Note: the PDK is modified. The flow below ran on IHP SG13G2 with a modified .lib file, in which the cells' delays, pin capacitances and power were randomly rescaled. The results are therefore not those of the original IHP SG13G2. The other PDK files (.lef, .gds, wire RC) are unchanged.

$ cat config.mk
export PLATFORM = ihp-sg13g2
export DESIGN_NAME = col_weight_accum
export DESIGN_NICKNAME = d
export VERILOG_FILES = /design/src/rtl/col_weight_accum.sv
export SDC_FILE = /design/constraint.sdc
export NUM_CORES = 1
export LEC_CHECK = 0
export ABC_AREA = 1
export BUFFER_PORTS_ARGS = -buffer_cell sg13g2_buf_1
export CORE_ASPECT_RATIO = 0.75
export CORE_MARGIN = 30
export CORE_UTILIZATION = 45
export CTS_CLUSTER_DIAMETER = 40
export DETAILED_ROUTE_END_ITERATION = 10
export LIB_FILES = /design/modified/sg13g2_stdcell_typ_1p20V_25C.lib
export PLACE_DENSITY_LB_ADDON = 0.05
export SLEW_MARGIN = 20
export SYNTH_ARGS = -nofsm -noshare
export SYNTH_HDL_FRONTEND = slang
export SYNTH_SLANG_ARGS = --single-unit
$ cat constraint.sdc
create_clock -name clk -period 2.2 [get_ports clk]
set_input_delay 0.11 -clock clk [delete_from_list [all_inputs] [get_ports clk]]
set_output_delay 0.11 -clock clk [all_outputs]
set_load 0.01 [all_outputs]
$ cat src/rtl/col_weight_accum.sv
// Column-weighted accumulator. It takes one column popcount per valid beat,
// LSB column first, and forms sum(cnt_k * 2^k) over a packet of up to NCOL
// columns. When SIGNED is set, the closing column carries negative weight.
// One registered result is produced per packet, with no dead cycles between
// packets.
module col_weight_accum #(
  parameter int CNT_W  = 8,
  parameter int NCOL   = 16,
  parameter int SIGNED = 0,
  parameter int ACC_W  = CNT_W + NCOL,
  parameter int NC_W   = $clog2(NCOL + 1)
) (
  input  logic             clk,
  input  logic             rst,
  input  logic             in_valid,
  input  logic [CNT_W-1:0] in_cnt,
  input  logic             in_last,
  output logic             out_valid,
  output logic [ACC_W-1:0] out_sum,
  output logic [NC_W-1:0]  out_ncol,
  output logic             out_err
);

  localparam int IDX_W = (NCOL > 1) ? $clog2(NCOL) : 1;

  localparam logic [0:0] S_IDLE  = 1'b0;
  localparam logic [0:0] S_ACCUM = 1'b1;

  logic [0:0]       state;
  logic [ACC_W-1:0] acc;
  logic [IDX_W-1:0] idx;

  logic [IDX_W-1:0] idx_cur;
  logic [ACC_W-1:0] cnt_ext;
  logic [ACC_W-1:0] term;
  logic [ACC_W-1:0] sum_next;
  logic [NC_W-1:0]  ncol_next;
  logic             last_col;
  logic             closing;

  // Next-beat datapath. In IDLE the column index is 0 by definition.
  always_comb begin
    idx_cur   = (state == S_ACCUM) ? idx : '0;
    cnt_ext   = ACC_W'(in_cnt);
    term      = cnt_ext << idx_cur;
    last_col  = (idx_cur == IDX_W'(NCOL - 1));
    closing   = in_last | last_col;
    // The closing column is the MSB and takes negative weight in signed mode.
    sum_next  = (closing && (SIGNED != 0)) ? (acc - term) : (acc + term);
    ncol_next = NC_W'(idx_cur) + NC_W'(1);
  end

  // Accumulator/FSM and result registers. rst overrides any beat in the same cycle.
  always_ff @(posedge clk) begin
    if (rst) begin
      state     <= S_IDLE;
      acc       <= '0;
      idx       <= '0;
      out_valid <= 1'b0;
      out_sum   <= '0;
      out_ncol  <= '0;
      out_err   <= 1'b0;
    end else begin
      out_valid <= 1'b0;
      if (in_valid) begin
        if (closing) begin
          out_valid <= 1'b1;
          out_sum   <= sum_next;
          out_ncol  <= ncol_next;
          // The packet ran out of columns before in_last arrived.
          out_err   <= last_col & ~in_last;
          acc       <= '0;
          idx       <= '0;
          state     <= S_IDLE;
        end else begin
          acc       <= sum_next;
          idx       <= idx_cur + IDX_W'(1);
          state     <= S_ACCUM;
        end
      end
    end
  end

endmodule
$ cat ihp-sg13g2_excerpts/config.mk
# From ihp-sg13g2/config.mk (excerpt)
# A value set with ?= is a default, which the design's own settings replace.
export DONT_USE_CELLS += \
sg13g2_lgcp_1 \
sg13g2_sighold \
sg13g2_slgcp_1 \
sg13g2_dfrbp_2
export CORE_MARGIN ?= 17.5
export PLACE_DENSITY ?= 0.65
export MIN_ROUTING_LAYER    ?= Metal2
export MAX_ROUTING_LAYER    ?= Metal5
$ cat ihp-sg13g2_excerpts/tech.lef
# From ihp-sg13g2/lef/sg13g2_tech.lef (excerpt)
LAYER Metal1
  TYPE ROUTING ;
  DIRECTION HORIZONTAL ;
  PITCH 0.42 ;
  WIDTH 0.16 ;
END Metal1
LAYER Metal2
  TYPE ROUTING ;
  DIRECTION VERTICAL ;
  PITCH 0.48 ;
  WIDTH 0.20 ;
END Metal2
LAYER Metal3
  TYPE ROUTING ;
  DIRECTION HORIZONTAL ;
  PITCH 0.42 ;
  WIDTH 0.20 ;
END Metal3
LAYER Metal4
  TYPE ROUTING ;
  DIRECTION VERTICAL ;
  PITCH 0.48 ;
  WIDTH 0.20 ;
END Metal4
LAYER Metal5
  TYPE ROUTING ;
  DIRECTION HORIZONTAL ;
  PITCH 0.42 ;
  WIDTH 0.20 ;
END Metal5
# From ihp-sg13g2/lef/sg13g2_stdcell.lef (excerpt)
SITE CoreSite
  CLASS CORE ;
  SIZE 0.48 BY 3.78 ;
END CoreSite
$ cat ihp-sg13g2_excerpts/setRC.tcl
# From ihp-sg13g2/setRC.tcl (excerpt)
# kohm/um and pF/um, for estimates until the routed wires are extracted.
set_layer_rc -layer Metal2 -resistance 2.53519E-03 -capacitance 1.69121E-04
set_layer_rc -layer Metal3 -resistance 1.54329E-03 -capacitance 1.82832E-04
set_layer_rc -layer Metal4 -resistance 6.31424E-04 -capacitance 1.66454E-04
set_layer_rc -layer Metal5 -resistance 6.84051E-04 -capacitance 8.57431E-05
set_wire_rc -signal -resistance 2.07259E-03 -capacitance 1.73072E-04
set_wire_rc -clock -resistance 2.48603E-03 -capacitance 1.44812E-04
$ cat ihp-sg13g2_excerpts/modified/cells.lib
/* modified .lib: these are not the original PDK's values */
/* Excerpt of the modified library that the flow read. It holds, for a selection of cell families,
   the type with the most instances after synthesis (run 1). Some cells of the worst setup path
   after synthesis (run 1) are included. Delay tables are given for some arcs of that path, cut to
   the rows and columns near its slews and loads. Where several tables fit an arc's edges, the
   slowest sets its delay; tables that set no delay on this path are left out. The other tables are
   samples, cut to their first index points. Everything else is left out. */
/* /design/modified/sg13g2_stdcell_typ_1p20V_25C.lib (modified) */
library (sg13g2_stdcell_typ_1p20V_25C) {
  delay_model : table_lookup;
  capacitive_load_unit (1,pf);
  leakage_power_unit : "1pW";
  time_unit : "1ns";
  voltage_unit : "1V";
  input_threshold_pct_fall : 50;
  input_threshold_pct_rise : 50;
  nom_voltage : 1.2;
  output_threshold_pct_fall : 50;
  output_threshold_pct_rise : 50;
  slew_lower_threshold_pct_fall : 20;
  slew_lower_threshold_pct_rise : 20;
  slew_upper_threshold_pct_fall : 80;
  slew_upper_threshold_pct_rise : 80;
  power_lut_template (POWER_7x7ds1) {
    variable_1 : input_transition_time;
    variable_2 : total_output_net_capacitance;
  }
  lu_table_template (TIMING_DELAY_7x7ds1) {
    variable_1 : input_net_transition;
    variable_2 : total_output_net_capacitance;
  }
  power_lut_template (passive_POWER_7x1ds1) {
    variable_1 : input_transition_time;
  }
  cell (sg13g2_a22oi_1) {
    area : 10.8486;
    cell_leakage_power : 115.258;
    pin (Y) {
      direction : "output";
      function : "!((A1*A2)+(B1*B2))";
      timing () {
        related_pin : "A1";
        timing_sense : negative_unate;
        timing_type : combinational;
        cell_rise (TIMING_DELAY_7x7ds1) {
          index_1 ("0.0186, 0.0966, 0.174");
          index_2 ("0.001, 0.0234, 0.039");
          values ( \
            "0.048127, 0.165139, 0.245409", \
            "0.0730049, 0.194782, 0.275384", \
            "0.0877989, 0.219455, 0.300778" \
          );
        }
      }
    }
    pin (A1) {
      direction : "input";
      capacitance : 0.00356915;
    }
    pin (A2) {
      direction : "input";
      capacitance : 0.00356004;
    }
    pin (B1) {
      direction : "input";
      capacitance : 0.00349355;
    }
    pin (B2) {
      direction : "input";
      capacitance : 0.0034677;
    }
  }
  cell (sg13g2_and2_1) {
    area : 9.072;
    cell_leakage_power : 156.875;
    pin (X) {
      direction : "output";
      function : "(A*B)";
      timing () {
        related_pin : "A";
        timing_sense : positive_unate;
        timing_type : combinational;
        cell_rise (TIMING_DELAY_7x7ds1) {
          index_1 ("0.0186, 0.0966");
          index_2 ("0.001, 0.0234, 0.039");
          values ( \
            "0.0384525, 0.0783476, 0.103695", \
            "0.0571226, 0.0975821, 0.122886" \
          );
        }
      }
    }
    pin (A) {
      direction : "input";
      capacitance : 0.00261884;
    }
    pin (B) {
      direction : "input";
      capacitance : 0.0026122;
    }
  }
  cell (sg13g2_buf_1) {
    area : 7.2576;
    cell_leakage_power : 90.4599;
    pin (X) {
      direction : "output";
      function : "A";
    }
    pin (A) {
      direction : "input";
      capacitance : 0.00210495;
    }
  }
  cell (sg13g2_buf_8) {
    area : 23.5872;
    pin (X) {
      direction : "output";
      function : "A";
      timing () {
        related_pin : "A";
        timing_sense : positive_unate;
        timing_type : combinational;
        cell_rise (TIMING_DELAY_7x7ds1) {
          index_1 ("0.0186, 0.0966");
          index_2 ("0.001, 0.1872");
          values ( \
            "0.0569878, 0.131285", \
            "0.0955521, 0.171049" \
          );
        }
      }
    }
    pin (A) {
      direction : "input";
      capacitance : 0.00796618;
    }
  }
  cell (sg13g2_dfrbpq_1) {
    area : 48.9888;
    cell_leakage_power : 342.046;
    pin (Q) {
      direction : "output";
      function : "IQ";
      timing () {
        related_pin : "CLK";
        timing_sense : non_unate;
        timing_type : rising_edge;
        cell_rise (TIMING_DELAY_7x7ds1) {
          index_1 ("0.0186, 0.0966, 0.174");
          index_2 ("0.001, 0.0234");
          values ( \
            "0.157875, 0.223772", \
            "0.195822, 0.262299", \
            "0.221748, 0.288102" \
          );
        }
      }
    }
    pin (CLK) {
      direction : "input";
      capacitance : 0.00318513;
      internal_power () {
        rise_power (passive_POWER_7x1ds1) {
          index_1 ("0.0186, 0.0966, 0.174");
          values ( \
            "0.0176749, 0.0170568, 0.017099" \
          );
        }
      }
    }
    pin (D) {
      direction : "input";
      capacitance : 0.00163256;
    }
    pin (RESET_B) {
      direction : "input";
      capacitance : 0.00584966;
    }
    ff (IQ,IQN) {
      clear : "RESET_B'";
      clocked_on : "CLK";
      next_state : "D";
    }
  }
  cell (sg13g2_inv_1) {
    area : 5.4432;
    cell_leakage_power : 82.5342;
    pin (Y) {
      direction : "output";
      function : "!(A)";
    }
    pin (A) {
      direction : "input";
      capacitance : 0.00235131;
    }
  }
  cell (sg13g2_inv_4) {
    area : 10.8864;
    pin (Y) {
      direction : "output";
      function : "!(A)";
      timing () {
        related_pin : "A";
        timing_sense : negative_unate;
        timing_type : combinational;
        cell_fall (TIMING_DELAY_7x7ds1) {
          index_1 ("0.0186, 0.0966");
          index_2 ("0.001, 0.0936");
          values ( \
            "0.0152887, 0.0677874", \
            "0.0300615, 0.110616" \
          );
        }
      }
    }
    pin (A) {
      direction : "input";
      capacitance : 0.0092013;
    }
  }
  cell (sg13g2_mux2_1) {
    area : 18.144;
    cell_leakage_power : 275.9;
    pin (X) {
      direction : "output";
      function : "(!S*A0)+(S*A1)";
      timing () {
        related_pin : "A0";
        timing_sense : positive_unate;
        timing_type : combinational;
        cell_rise (TIMING_DELAY_7x7ds1) {
          index_1 ("0.0186, 0.0966");
          index_2 ("0.001, 0.0234");
          values ( \
            "0.0762072, 0.144328", \
            "0.110464, 0.178905" \
          );
        }
      }
    }
    pin (A0) {
      direction : "input";
      capacitance : 0.00264152;
    }
    pin (A1) {
      direction : "input";
      capacitance : 0.00274038;
    }
    pin (S) {
      direction : "input";
      capacitance : 0.00479779;
    }
  }
  cell (sg13g2_nand2_1) {
    area : 7.2576;
    cell_leakage_power : 58.4968;
    pin (Y) {
      direction : "output";
      function : "!(A*B)";
      timing () {
        related_pin : "A";
        timing_sense : negative_unate;
        timing_type : combinational;
        cell_rise (TIMING_DELAY_7x7ds1) {
          index_1 ("0.0186, 0.0966, 0.174");
          index_2 ("0.001, 0.0234");
          values ( \
            "0.0188559, 0.072094", \
            "0.0362756, 0.107496", \
            "0.0449688, 0.135546" \
          );
        }
      }
      internal_power () {
        related_pin : "B";
        rise_power (POWER_7x7ds1) {
          index_1 ("0.0186, 0.0966");
          index_2 ("0.001, 0.0234");
          values ( \
            "0.00212915, 0.00229019", \
            "0.00196264, 0.0021416" \
          );
        }
      }
    }
    pin (A) {
      direction : "input";
      capacitance : 0.00323224;
    }
    pin (B) {
      direction : "input";
      capacitance : 0.00333549;
    }
  }
  cell (sg13g2_nor2_1) {
    area : 7.2576;
    cell_leakage_power : 60.5342;
    pin (Y) {
      direction : "output";
      function : "!(A+B)";
      internal_power () {
        related_pin : "B";
        rise_power (POWER_7x7ds1) {
          index_1 ("0.0186, 0.0966");
          index_2 ("0.001, 0.0234, 0.039");
          values ( \
            "0.00287702, 0.00341514, 0.00341837", \
            "0.00276958, 0.0030889, 0.00313465" \
          );
        }
      }
    }
    pin (A) {
      direction : "input";
      capacitance : 0.00231092;
    }
    pin (B) {
      direction : "input";
      capacitance : 0.00221849;
    }
  }
  cell (sg13g2_nor3_2) {
    area : 16.3296;
    pin (Y) {
      direction : "output";
      function : "!(A+B+C)";
      timing () {
        related_pin : "C";
        timing_sense : negative_unate;
        timing_type : combinational;
        cell_fall (TIMING_DELAY_7x7ds1) {
          index_1 ("0.0186, 0.0966, 0.174");
          index_2 ("0.001, 0.0468");
          values ( \
            "0.0192859, 0.0660341", \
            "0.0381836, 0.106886", \
            "0.0478637, 0.137453" \
          );
        }
      }
    }
    pin (A) {
      direction : "input";
      capacitance : 0.00437736;
    }
    pin (B) {
      direction : "input";
      capacitance : 0.00437137;
    }
    pin (C) {
      direction : "input";
      capacitance : 0.00423461;
    }
  }
  cell (sg13g2_o21ai_1) {
    area : 9.072;
    cell_leakage_power : 78.5168;
    pin (Y) {
      direction : "output";
      function : "!((A1+A2)*B1)";
      timing () {
        related_pin : "A1";
        timing_sense : negative_unate;
        timing_type : combinational;
        cell_rise (TIMING_DELAY_7x7ds1) {
          index_1 ("0.0186, 0.0966, 0.174");
          index_2 ("0.001, 0.0234");
          values ( \
            "0.0534732, 0.178902", \
            "0.0762786, 0.204826", \
            "0.0911072, 0.227012" \
          );
        }
      }
    }
    pin (A1) {
      direction : "input";
      capacitance : 0.00380985;
    }
    pin (A2) {
      direction : "input";
      capacitance : 0.00377488;
    }
    pin (B1) {
      direction : "input";
      capacitance : 0.00362688;
    }
  }
  cell (sg13g2_or2_1) {
    area : 9.072;
    cell_leakage_power : 127.533;
    pin (X) {
      direction : "output";
      function : "(A+B)";
      timing () {
        related_pin : "A";
        timing_sense : positive_unate;
        timing_type : combinational;
        cell_rise (TIMING_DELAY_7x7ds1) {
          index_1 ("0.0186, 0.0966, 0.174");
          index_2 ("0.001, 0.0234");
          values ( \
            "0.043966, 0.095426", \
            "0.0729537, 0.124822", \
            "0.0916477, 0.144194" \
          );
        }
      }
    }
    pin (A) {
      direction : "input";
      capacitance : 0.00239469;
    }
    pin (B) {
      direction : "input";
      capacitance : 0.00222821;
    }
  }
  cell (sg13g2_tiehi) {
    area : 7.2576;
    cell_leakage_power : 65.6147;
    pin (L_HI) {
      direction : "output";
      function : "1";
    }
  }
  cell (sg13g2_xnor2_1) {
    area : 14.5152;
    cell_leakage_power : 148.023;
    pin (Y) {
      direction : "output";
      function : "!(A^B)";
    }
    pin (A) {
      direction : "input";
      capacitance : 0.00511583;
    }
    pin (B) {
      direction : "input";
      capacitance : 0.00463036;
    }
  }
  cell (sg13g2_xor2_1) {
    area : 14.5152;
    pin (X) {
      direction : "output";
      function : "(A^B)";
      timing () {
        related_pin : "B";
        timing_sense : positive_unate;
        timing_type : combinational;
        when : "!A";
        cell_fall (TIMING_DELAY_7x7ds1) {
          index_1 ("0.0186, 0.0966, 0.174");
          index_2 ("0.001, 0.0234");
          values ( \
            "0.0477691, 0.0837068", \
            "0.066185, 0.102975", \
            "0.0787255, 0.116441" \
          );
        }
      }
    }
    pin (A) {
      direction : "input";
      capacitance : 0.0052282;
    }
    pin (B) {
      direction : "input";
      capacitance : 0.00467341;
    }
  }
}
(results with the modified .lib)
Use of the excerpt's cells after synthesis (run 1):

Cells by type
* nand2_1: count 76, total area 551.6 um^2
* nor2_1: count 75, total area 544.3 um^2
* inv_1: count 72, total area 391.9 um^2
* dfrbpq_1: count 60, total area 2939.3 um^2
* o21ai_1: count 45, total area 408.2 um^2
* a22oi_1: count 28, total area 303.8 um^2
* xnor2_1: count 22, total area 319.3 um^2
* buf_1: count 16, total area 116.1 um^2
* xor2_1: count 7, total area 101.6 um^2
* and2_1: count 7, total area 63.5 um^2
* buf_8: count 4, total area 94.3 um^2
* mux2_1: count 3, total area 54.4 um^2
* nor3_2: count 3, total area 49.0 um^2
* or2_1: count 2, total area 18.1 um^2
* inv_4: count 1, total area 10.9 um^2
* tiehi: count 1, total area 7.3 um^2
* other types (15): count 99, total area 1027.0 um^2
* all cells: count 521, total area 7000.7 um^2

Worst setup path after synthesis (run 1), arc by arc:

OpenSTA, ideal clock, no wires.

* path type: reg-to-reg
* clock arrival at the launching flip-flop: 0.0000 ns

Arcs
* dfrbpq_1: pins CLK->Q, edges rise->rise, input slew 0.0000 ns, fanout 1, load 0.0081 pF, arc delay 0.1697 ns, output arrival 0.1697 ns
* buf_8: pins A->X, edges rise->rise, input slew 0.0448 ns, fanout 5, load 0.0234 pF, arc delay 0.0789 ns, output arrival 0.2486 ns
* inv_2: pins A->Y, edges rise->fall, input slew 0.0269 ns, fanout 3, load 0.0120 pF, arc delay 0.0310 ns, output arrival 0.2796 ns
* nor2_2: pins A->Y, edges fall->rise, input slew 0.0241 ns, fanout 2, load 0.0125 pF, arc delay 0.0665 ns, output arrival 0.3460 ns
* buf_8: pins A->X, edges rise->rise, input slew 0.0636 ns, fanout 10, load 0.0391 pF, arc delay 0.0946 ns, output arrival 0.4406 ns
* inv_4: pins A->Y, edges rise->fall, input slew 0.0353 ns, fanout 4, load 0.0121 pF, arc delay 0.0255 ns, output arrival 0.4661 ns
* buf_2: pins A->X, edges fall->fall, input slew 0.0173 ns, fanout 10, load 0.0333 pF, arc delay 0.1058 ns, output arrival 0.5719 ns
* o21ai_1: pins A1->Y, edges fall->rise, input slew 0.0636 ns, fanout 2, load 0.0068 pF, arc delay 0.0994 ns, output arrival 0.6713 ns
* nor2_2: pins B->Y, edges rise->fall, input slew 0.0843 ns, fanout 2, load 0.0078 pF, arc delay 0.0434 ns, output arrival 0.7147 ns
* xor2_1: pins B->X, edges fall->fall, input slew 0.0282 ns, fanout 2, load 0.0071 pF, arc delay 0.0598 ns, output arrival 0.7746 ns
* nor2b_2: pins B_N->Y, edges fall->fall, input slew 0.0389 ns, fanout 1, load 0.0042 pF, arc delay 0.0737 ns, output arrival 0.8483 ns
* nor2b_2: pins A->Y, edges fall->rise, input slew 0.0220 ns, fanout 2, load 0.0091 pF, arc delay 0.0491 ns, output arrival 0.8974 ns
* (+11 left out)
* nor2b_2: pins A->Y, edges fall->rise, input slew 0.0214 ns, fanout 3, load 0.0131 pF, arc delay 0.0595 ns, output arrival 1.4250 ns
* nor3_2: pins C->Y, edges rise->fall, input slew 0.0637 ns, fanout 1, load 0.0042 pF, arc delay 0.0344 ns, output arrival 1.4594 ns
* nor2b_2: pins A->Y, edges fall->rise, input slew 0.0237 ns, fanout 2, load 0.0091 pF, arc delay 0.0495 ns, output arrival 1.5089 ns
* nor2b_2: pins A->Y, edges rise->fall, input slew 0.0501 ns, fanout 1, load 0.0042 pF, arc delay 0.0286 ns, output arrival 1.5375 ns
* nor2b_2: pins A->Y, edges fall->rise, input slew 0.0216 ns, fanout 2, load 0.0091 pF, arc delay 0.0490 ns, output arrival 1.5864 ns
* nor2b_2: pins A->Y, edges rise->fall, input slew 0.0496 ns, fanout 2, load 0.0083 pF, arc delay 0.0338 ns, output arrival 1.6202 ns
* nor2b_2: pins A->Y, edges fall->rise, input slew 0.0274 ns, fanout 1, load 0.0023 pF, arc delay 0.0324 ns, output arrival 1.6527 ns
* nor2b_1: pins A->Y, edges rise->fall, input slew 0.0258 ns, fanout 1, load 0.0046 pF, arc delay 0.0287 ns, output arrival 1.6814 ns
* xnor2_1: pins B->Y, edges fall->fall, input slew 0.0254 ns, fanout 2, load 0.0078 pF, arc delay 0.0604 ns, output arrival 1.7417 ns
* nor2b_2: pins A->Y, edges fall->rise, input slew 0.0396 ns, fanout 1, load 0.0044 pF, arc delay 0.0412 ns, output arrival 1.7829 ns
* nor2b_2: pins A->Y, edges rise->fall, input slew 0.0355 ns, fanout 1, load 0.0042 pF, arc delay 0.0251 ns, output arrival 1.8080 ns
* nor2b_2: pins A->Y, edges fall->rise, input slew 0.0220 ns, fanout 1, load 0.0016 pF, arc delay 0.0295 ns, output arrival 1.8374 ns

* arrival time: 1.8374 ns
* data required time: 2.0821 ns
* setup slack: 0.2447 ns

(results with the modified .lib)
==> results of run 1 <==
## final cells by class
type                    instances  area [sq um]
repair buffers                109         840.1
fillers                       876          6278
clock buffers                  21         807.4
multi-input cells             364          3458
inverters                      75         428.2
flip-flops and latches         60          2943
tie cells                      60         435.5
## path summary, 6_finish.rpt
| path | start | cells after the start | end |
|---|---|---|---|
| worst min-delay path | in_valid | 3 | out_err$_SDFFE_PP0P_ |
| worst max-delay path | state$_SDFFE_PP0P_ | 32 | acc[22]$_SDFFE_PP0P_ |
| worst min register to register | out_sum[13]$_SDFFE_PP0P_ | 2 | out_sum[13]$_SDFFE_PP0P_ |
| worst max register to register | state$_SDFFE_PP0P_ | 32 | acc[22]$_SDFFE_PP0P_ |
## worst min-delay path, stage by stage
cell and delay [ps]:
buf_1 90, nand2_1 70, a21oi_1 50
## layer usage
layer / part of all wire / global-route usage / vias up
Metal5: 0 / 0 / -
Metal4: 0.018 / 0.0008943 / 0
Metal2: 0.50 / 0.1195 / 1533
Metal3: 0.49 / 0.1001 / 53
Metal1: - / - / 1970
## layout by cell type (no fill, tap or decap), drive strengths merged
master	count
o21ai	45
xnor2	22
dlygate4sd3	1
dfrbpq	60
a21oi	20
nand3	14
a221oi	1
nand2	79
nor2	81
nor3	6
and2	7
inv	75
a22oi	28
nand4	2
mux2	3
or2	2
nand2b	8
xor2	7
nor2b	38
buf	129
and3	1
tiehi	60
## sequential cells by signal (all words and copies together), names as in the netlist
name,count
acc,24
out_sum,24
out_ncol,5
idx,4
out_err,1
out_valid,1
state,1
## cells by family after synthesis
logic type,synth area share
compound gates,0.1305
xor+xnor,0.06013
buf+inv,0.09252
flops,0.4199
mux,0.007775
other cells,0.001037
simple gates,0.2882
## stage by stage
stage	setup slack [ps]	util
after floorplan	244.7	-
after global placement	59.71	0.5117
after detailed placement	-22.00	0.5117
after CTS	12.90	0.5682
after global routing	-150.6	0.5867
final	25.73	0.5867
## timing repair
| action | in CTS | in global routing |
|---|---|---|
| hold buffers | 1 | 0 |
| hold endpoints to repair | 1 | 0 |
| gates cloned | 0 | 0 |
| endpoints found under the setup margin | 5 | 15 |
| gates resized for setup | 3 | 19 |
| pin swaps | 2 | 19 |
| setup buffers | 4 | 28 |
## report_power, final
part	total, mW	internal (mW)	switching, mW
sequential	2.42	2.41	0.00983
combinational	0.202	0.0943	0.108
clock	2.30	1.87	0.422
==> impl_metrics.json, run 1 <==
{
  "ant_nets": 0,
  "holdWs_ps": 68.25,
  "post-dp-hpwl_um": 11120,
  "viasPerCell": 5.161,
  "status": "finished, violations left",
  "htreeDepth": 4,
  "drv_cap": 0,
  "final_max_slew_viol_count": 0,
  "max-slew-margin-rel": 0.9015,
  "antenna_cells": 0,
  "crit_slowest_cell": "dfrbpq_2",
  "arrival_ps": 2330,
  "portBuffers": 42,
  "rsz0062_at_grt": "yes",
  "die_height_um": 168.0,
  "clock_skew_ps": 7.155,
  "cts_buffers": 17,
  "min_period_ps": 2174,
  "fmax_mhz": 459.9,
  "cp.required_ps": 2360,
  "syn_avg_cell_area_sq_um": 13.44,
  "post-synth-top-area-cell": "dfrbpq_1",
  "synthesis.area_sq_um": 7002,
  "area_delta_synth_final_pct": 27.29,
  "ys.flop_type": "dfrbpq_1",
  "grtUsageTotal": 0.05468,
  "ys_seq_area_frac": 0.4199,
  "grt_pass1_vias": 3695,
  "regToRegSetupSlack_ps": 30,
  "fin_nets": 699,
  "failed_checks": "fanout limit",
  "cellPowerDensity_nw_per_um2": 552.1,
  "wl_metal3_um": 6860,
  "synth.area.top_cells": "dfrbpq_1 (42%), nand2_1 (7.9%), nor2_1 (7.8%), o21ai_1 (5.8%), inv_1 (5.6%)",
  "cellLeakagePower_nw": 449.6,
  "die_area_sq_um": 34280,
  "end_kind": "register",
  "routed-via-count": 3556,
  "design_area_sq_um": 8912,
  "drv_fanout": 1,
  "setup_violations": 0,
  "crit_path_max_fanout": 7,
  "clkTransAtPathRegs_ps": 30,
  "metal2_length_um": 6997,
  "layout-drive-gt1-share": 0.1190,
  "period_share": 0.9883,
  "gp_congestion": 0.4959,
  "power_mw": 4.920,
  "grt_pass1_wl_um": 21770,
  "io_pins": 43,
  "core_area_sq_um": 15190,
  "cts_num_sinks": 60,
  "cts_tree": "built",
  "worstMarginPinSlew_ps": 247.0,
  "syn_inst": 521,
  "slowest_delay_ps": 220,
  "setup_tns_ps": 0,
  "drc": 0,
  "wl_per_cell_um": 20.48,
  "synth_commonest_cells": "nand2_1 (76), nor2_1 (75), inv_1 (72)",
  "stdcell_count": 689,
  "num_tap_cells": 0,
  "synth_warnings": 1,
  "antenna_found_initial": 0,
  "yosys_register_bits": 60,
  "grt_max_degree": 17,
  "cts_buffer_depth": 2,
  "place_inst": 636,
  "vdd_drop_max_uv": 10270,
  "synth_cell_type_count": 31,
  "hold_viol_final": 0,
  "clock_latency_ps": 290,
  "start_util": 0.4609,
  "yosysMostFrequentCell": "nand2_1",
  "crit_buf_inv": 2,
  "hold_path.class": "input port to register",
  "path_delay_family": "simple AND/OR/NAND/NOR gates",
  "num_rows": 28,
  "grt_overflow_total": 0,
  "crit_top_cell": "nor2b_2",
  "cp-start-kind": "register",
  "drt-initial-drc-count": 102,
  "die_w_um": 204.0,
  "root_buffer": "buf_8",
  "dr_wl_metal4_um": 252,
  "dpl_cell_area_sq_um": 7773,
  "synth_top_area_frac": 0.4199,
  "drt_wl_total_um": 14110,
  "drt_first_pass_iters": 4,
  "criticalPathCategory": "register to register"
}
No activity file was read; power rests on OpenSTA's default activity.
==> run 2: changes to the inputs <==
BUFFER_PORTS_ARGS = not set   (was -buffer_cell sg13g2_buf_1)
DONT_BUFFER_PORTS = 1   (was not set)
GPL_TIMING_DRIVEN = 0   (was not set)
(results with the modified .lib)
==> impl_metrics.json, run 2 (synthesis results as in run 1) <==
{
  "drv_fanout": 1,
  "drt-initial-drc-count": 169,
  "cp.required_ps": 2370,
  "cp-start-kind": "register",
  "cellPowerDensity_nw_per_um2": 548.6,
  "cellLeakagePower_nw": 449.2,
  "clkTransAtPathRegs_ps": 30,
  "criticalPathCategory": "register to register",
  "antenna_found_initial": 0,
  "holdWs_ps": 60.10,
  "min_period_ps": 2268,
  "status": "finished, violations left",
  "hold_viol_final": 0,
  "hold_path.class": "input port to register",
  "cp-endpoint": "acc[23]$_SDFFE_PP0P_",
  "path_delay_family": "simple AND/OR/NAND/NOR gates",
  "num_rows": 28,
  "worstSetupStartpoint": "idx[0]$_SDFFE_PP0P_",
  "core_area_sq_um": 15190,
  "area_delta_synth_final_pct": 29.26,
  "crit_path_max_fanout": 7,
  "arrival_ps": 2440,
  "final_cell_mix": "buf_1 (96), nand2_1 (70), nor2_1 (69)",
  "metal2_length_um": 7929,
  "worstMarginPinSlew_ps": 273.9,
  "setup_tns_ps": -322.7,
  "regToRegSetupSlack_ps": -70,
  "start_util": 0.4609,
  "post-dp-hpwl_um": 12380,
  "viasPerCell": 5.316,
  "crit_top_cell": "nor2b_2",
  "timing.rr.end": "acc[23]$_SDFFE_PP0P_",
  "clock_skew_ps": 5.325,
  "cts_num_sinks": 60,
  "clock_latency_ps": 290,
  "wl_metal3_um": 7724,
  "grt_pass1_vias": 3739,
  "fin_nets": 700,
  "drt_wl_total_um": 16040,
  "dp_slack_ps": -377.1,
  "cts_buffer_depth": 2,
  "r2r_start": "idx[0]$_SDFFE_PP0P_",
  "path_depth": 32,
  "htreeDepth": 4,
  "fmax_mhz": 440.9,
  "die_area_sq_um": 34280,
  "grt_pass1_wl_um": 24630,
  "num_tap_cells": 0,
  "dr_wl_metal4_um": 383,
  "vdd_drop_max_uv": 13480,
  "gp_congestion": 0.4954,
  "crit_slowest_cell": "dfrbpq_1",
  "grt_max_degree": 17,
  "layout-drive-gt1-share": 0.1435,
  "drc": 0,
  "wl_per_cell_um": 23.24,
  "worstRegToRegCells": 32,
  "final_max_slew_viol_count": 0,
  "die_height_um": 168.0,
  "top_regs": "acc (24), out_sum (24), out_ncol (5)",
  "rsz0062_at_grt": "yes",
  "portBuffers": 0,
  "crit_buf_inv": 4,
  "slowest_delay_ps": 180,
  "io_pins": 43,
  "cts_tree": "built",
  "end_kind": "register",
  "routed-via-count": 3668,
  "max-slew-margin-rel": 0.8908,
  "fin_ws_ps": -68.01,
  "failed_checks": "fanout limit, setup timing",
  "setup_violations": 7,
  "grtUsageTotal": 0.06374,
  "cts_buffers": 17,
  "drv_cap": 0,
  "grt_overflow_total": 0,
  "drt_first_pass_iters": 6,
  "ant_nets": 0,
  "antenna_cells": 0,
  "root_buffer": "buf_8",
  "die_w_um": 204.0,
  "period_share": 1.031,
  "mostFrequentLayoutCell": "buf_1"
}
==> run 2: how the worst min path moves through the flow <==
stage,startpoint,to,cells past startpoint
3_5_place_dp,in_valid,out_err$_SDFFE_PP0P_,2
2_1_floorplan,in_valid,out_err$_SDFFE_PP0P_,2
4_1_cts,in_valid,idx[0]$_SDFFE_PP0P_,4
6_report,rst,out_err$_SDFFE_PP0P_,4
5_1_grt,rst,out_err$_SDFFE_PP0P_,4
3_3_place_gp,in_valid,acc[20]$_SDFFE_PP0P_,3
==> run 2: power breakdown <==
| group | switching [mW] | total, mW | internal [mW] |
|---|---|---|---|
| Clock | 0.432 | 2.31 | 1.88 |
| Sequential | 0.0145 | 2.43 | 2.41 |
| Combinational | 0.116 | 0.231 | 0.116 |
| Total | 0.562 | 4.97 | 4.40 |
==> run 2: per-layer routing <==
metal / global-route usage / vias up / part of all wire
Metal1: - / 1974 / -
Metal2: 0.1442 / 1623 / 0.49
Metal4: 0 / 0 / 0.024
Metal5: 0 / - / 0
Metal3: 0.1136 / 71 / 0.48
==> run 2: worst reg2reg max path: cells and delay by family (launching register included) <==
kind	cells	stage delay [ps]
AOI/OAI and AO/OA	2	280
buffers and inverters	4	280
and+or+nand+nor	25	1350
xor gates and xnor gates	1	70
DFF	1	180
==> run 2: per-stage QoR <==
| stage | utilization | cells | instance area, sq um | power [mW] |
|---|---|---|---|---|
| final | 0.5958 | 690 | 9050 | 4.965 |
| after global routing | 0.5958 | 690 | 9050 | 5.073 |
| after CTS | 0.5823 | 671 | 8845 | 4.981 |
| after detailed placement | 0.4982 | 599 | 7568 | 2.629 |
| after global placement | 0.4891 | 580 | 7430 | 2.615 |
| after floorplan | - | 580 | 7430 | 2.580 |
==> run 2: what timing repair did <==
item | in CTS | in global routing
resized for setup | 19 | 26
endpoints found under the hold margin | 6 | 0
gates cloned | 0 | 0
pin swaps | 13 | 24
hold buffers | 2 | 0
setup buffers | 50 | 35
endpoints found under the setup margin | 21 | 25
==> run 2: layout make-up <==
type | instances | area [sq um]
clock buffers | 21 | 807.4
tie cells | 60 | 435.5
inverters | 75 | 440.9
flip-flops and latches | 60 | 2943
multi-input cells | 364 | 3476
plain buffers | 18 | 148.8
repair buffers | 92 | 798.3
fillers | 838 | 6140
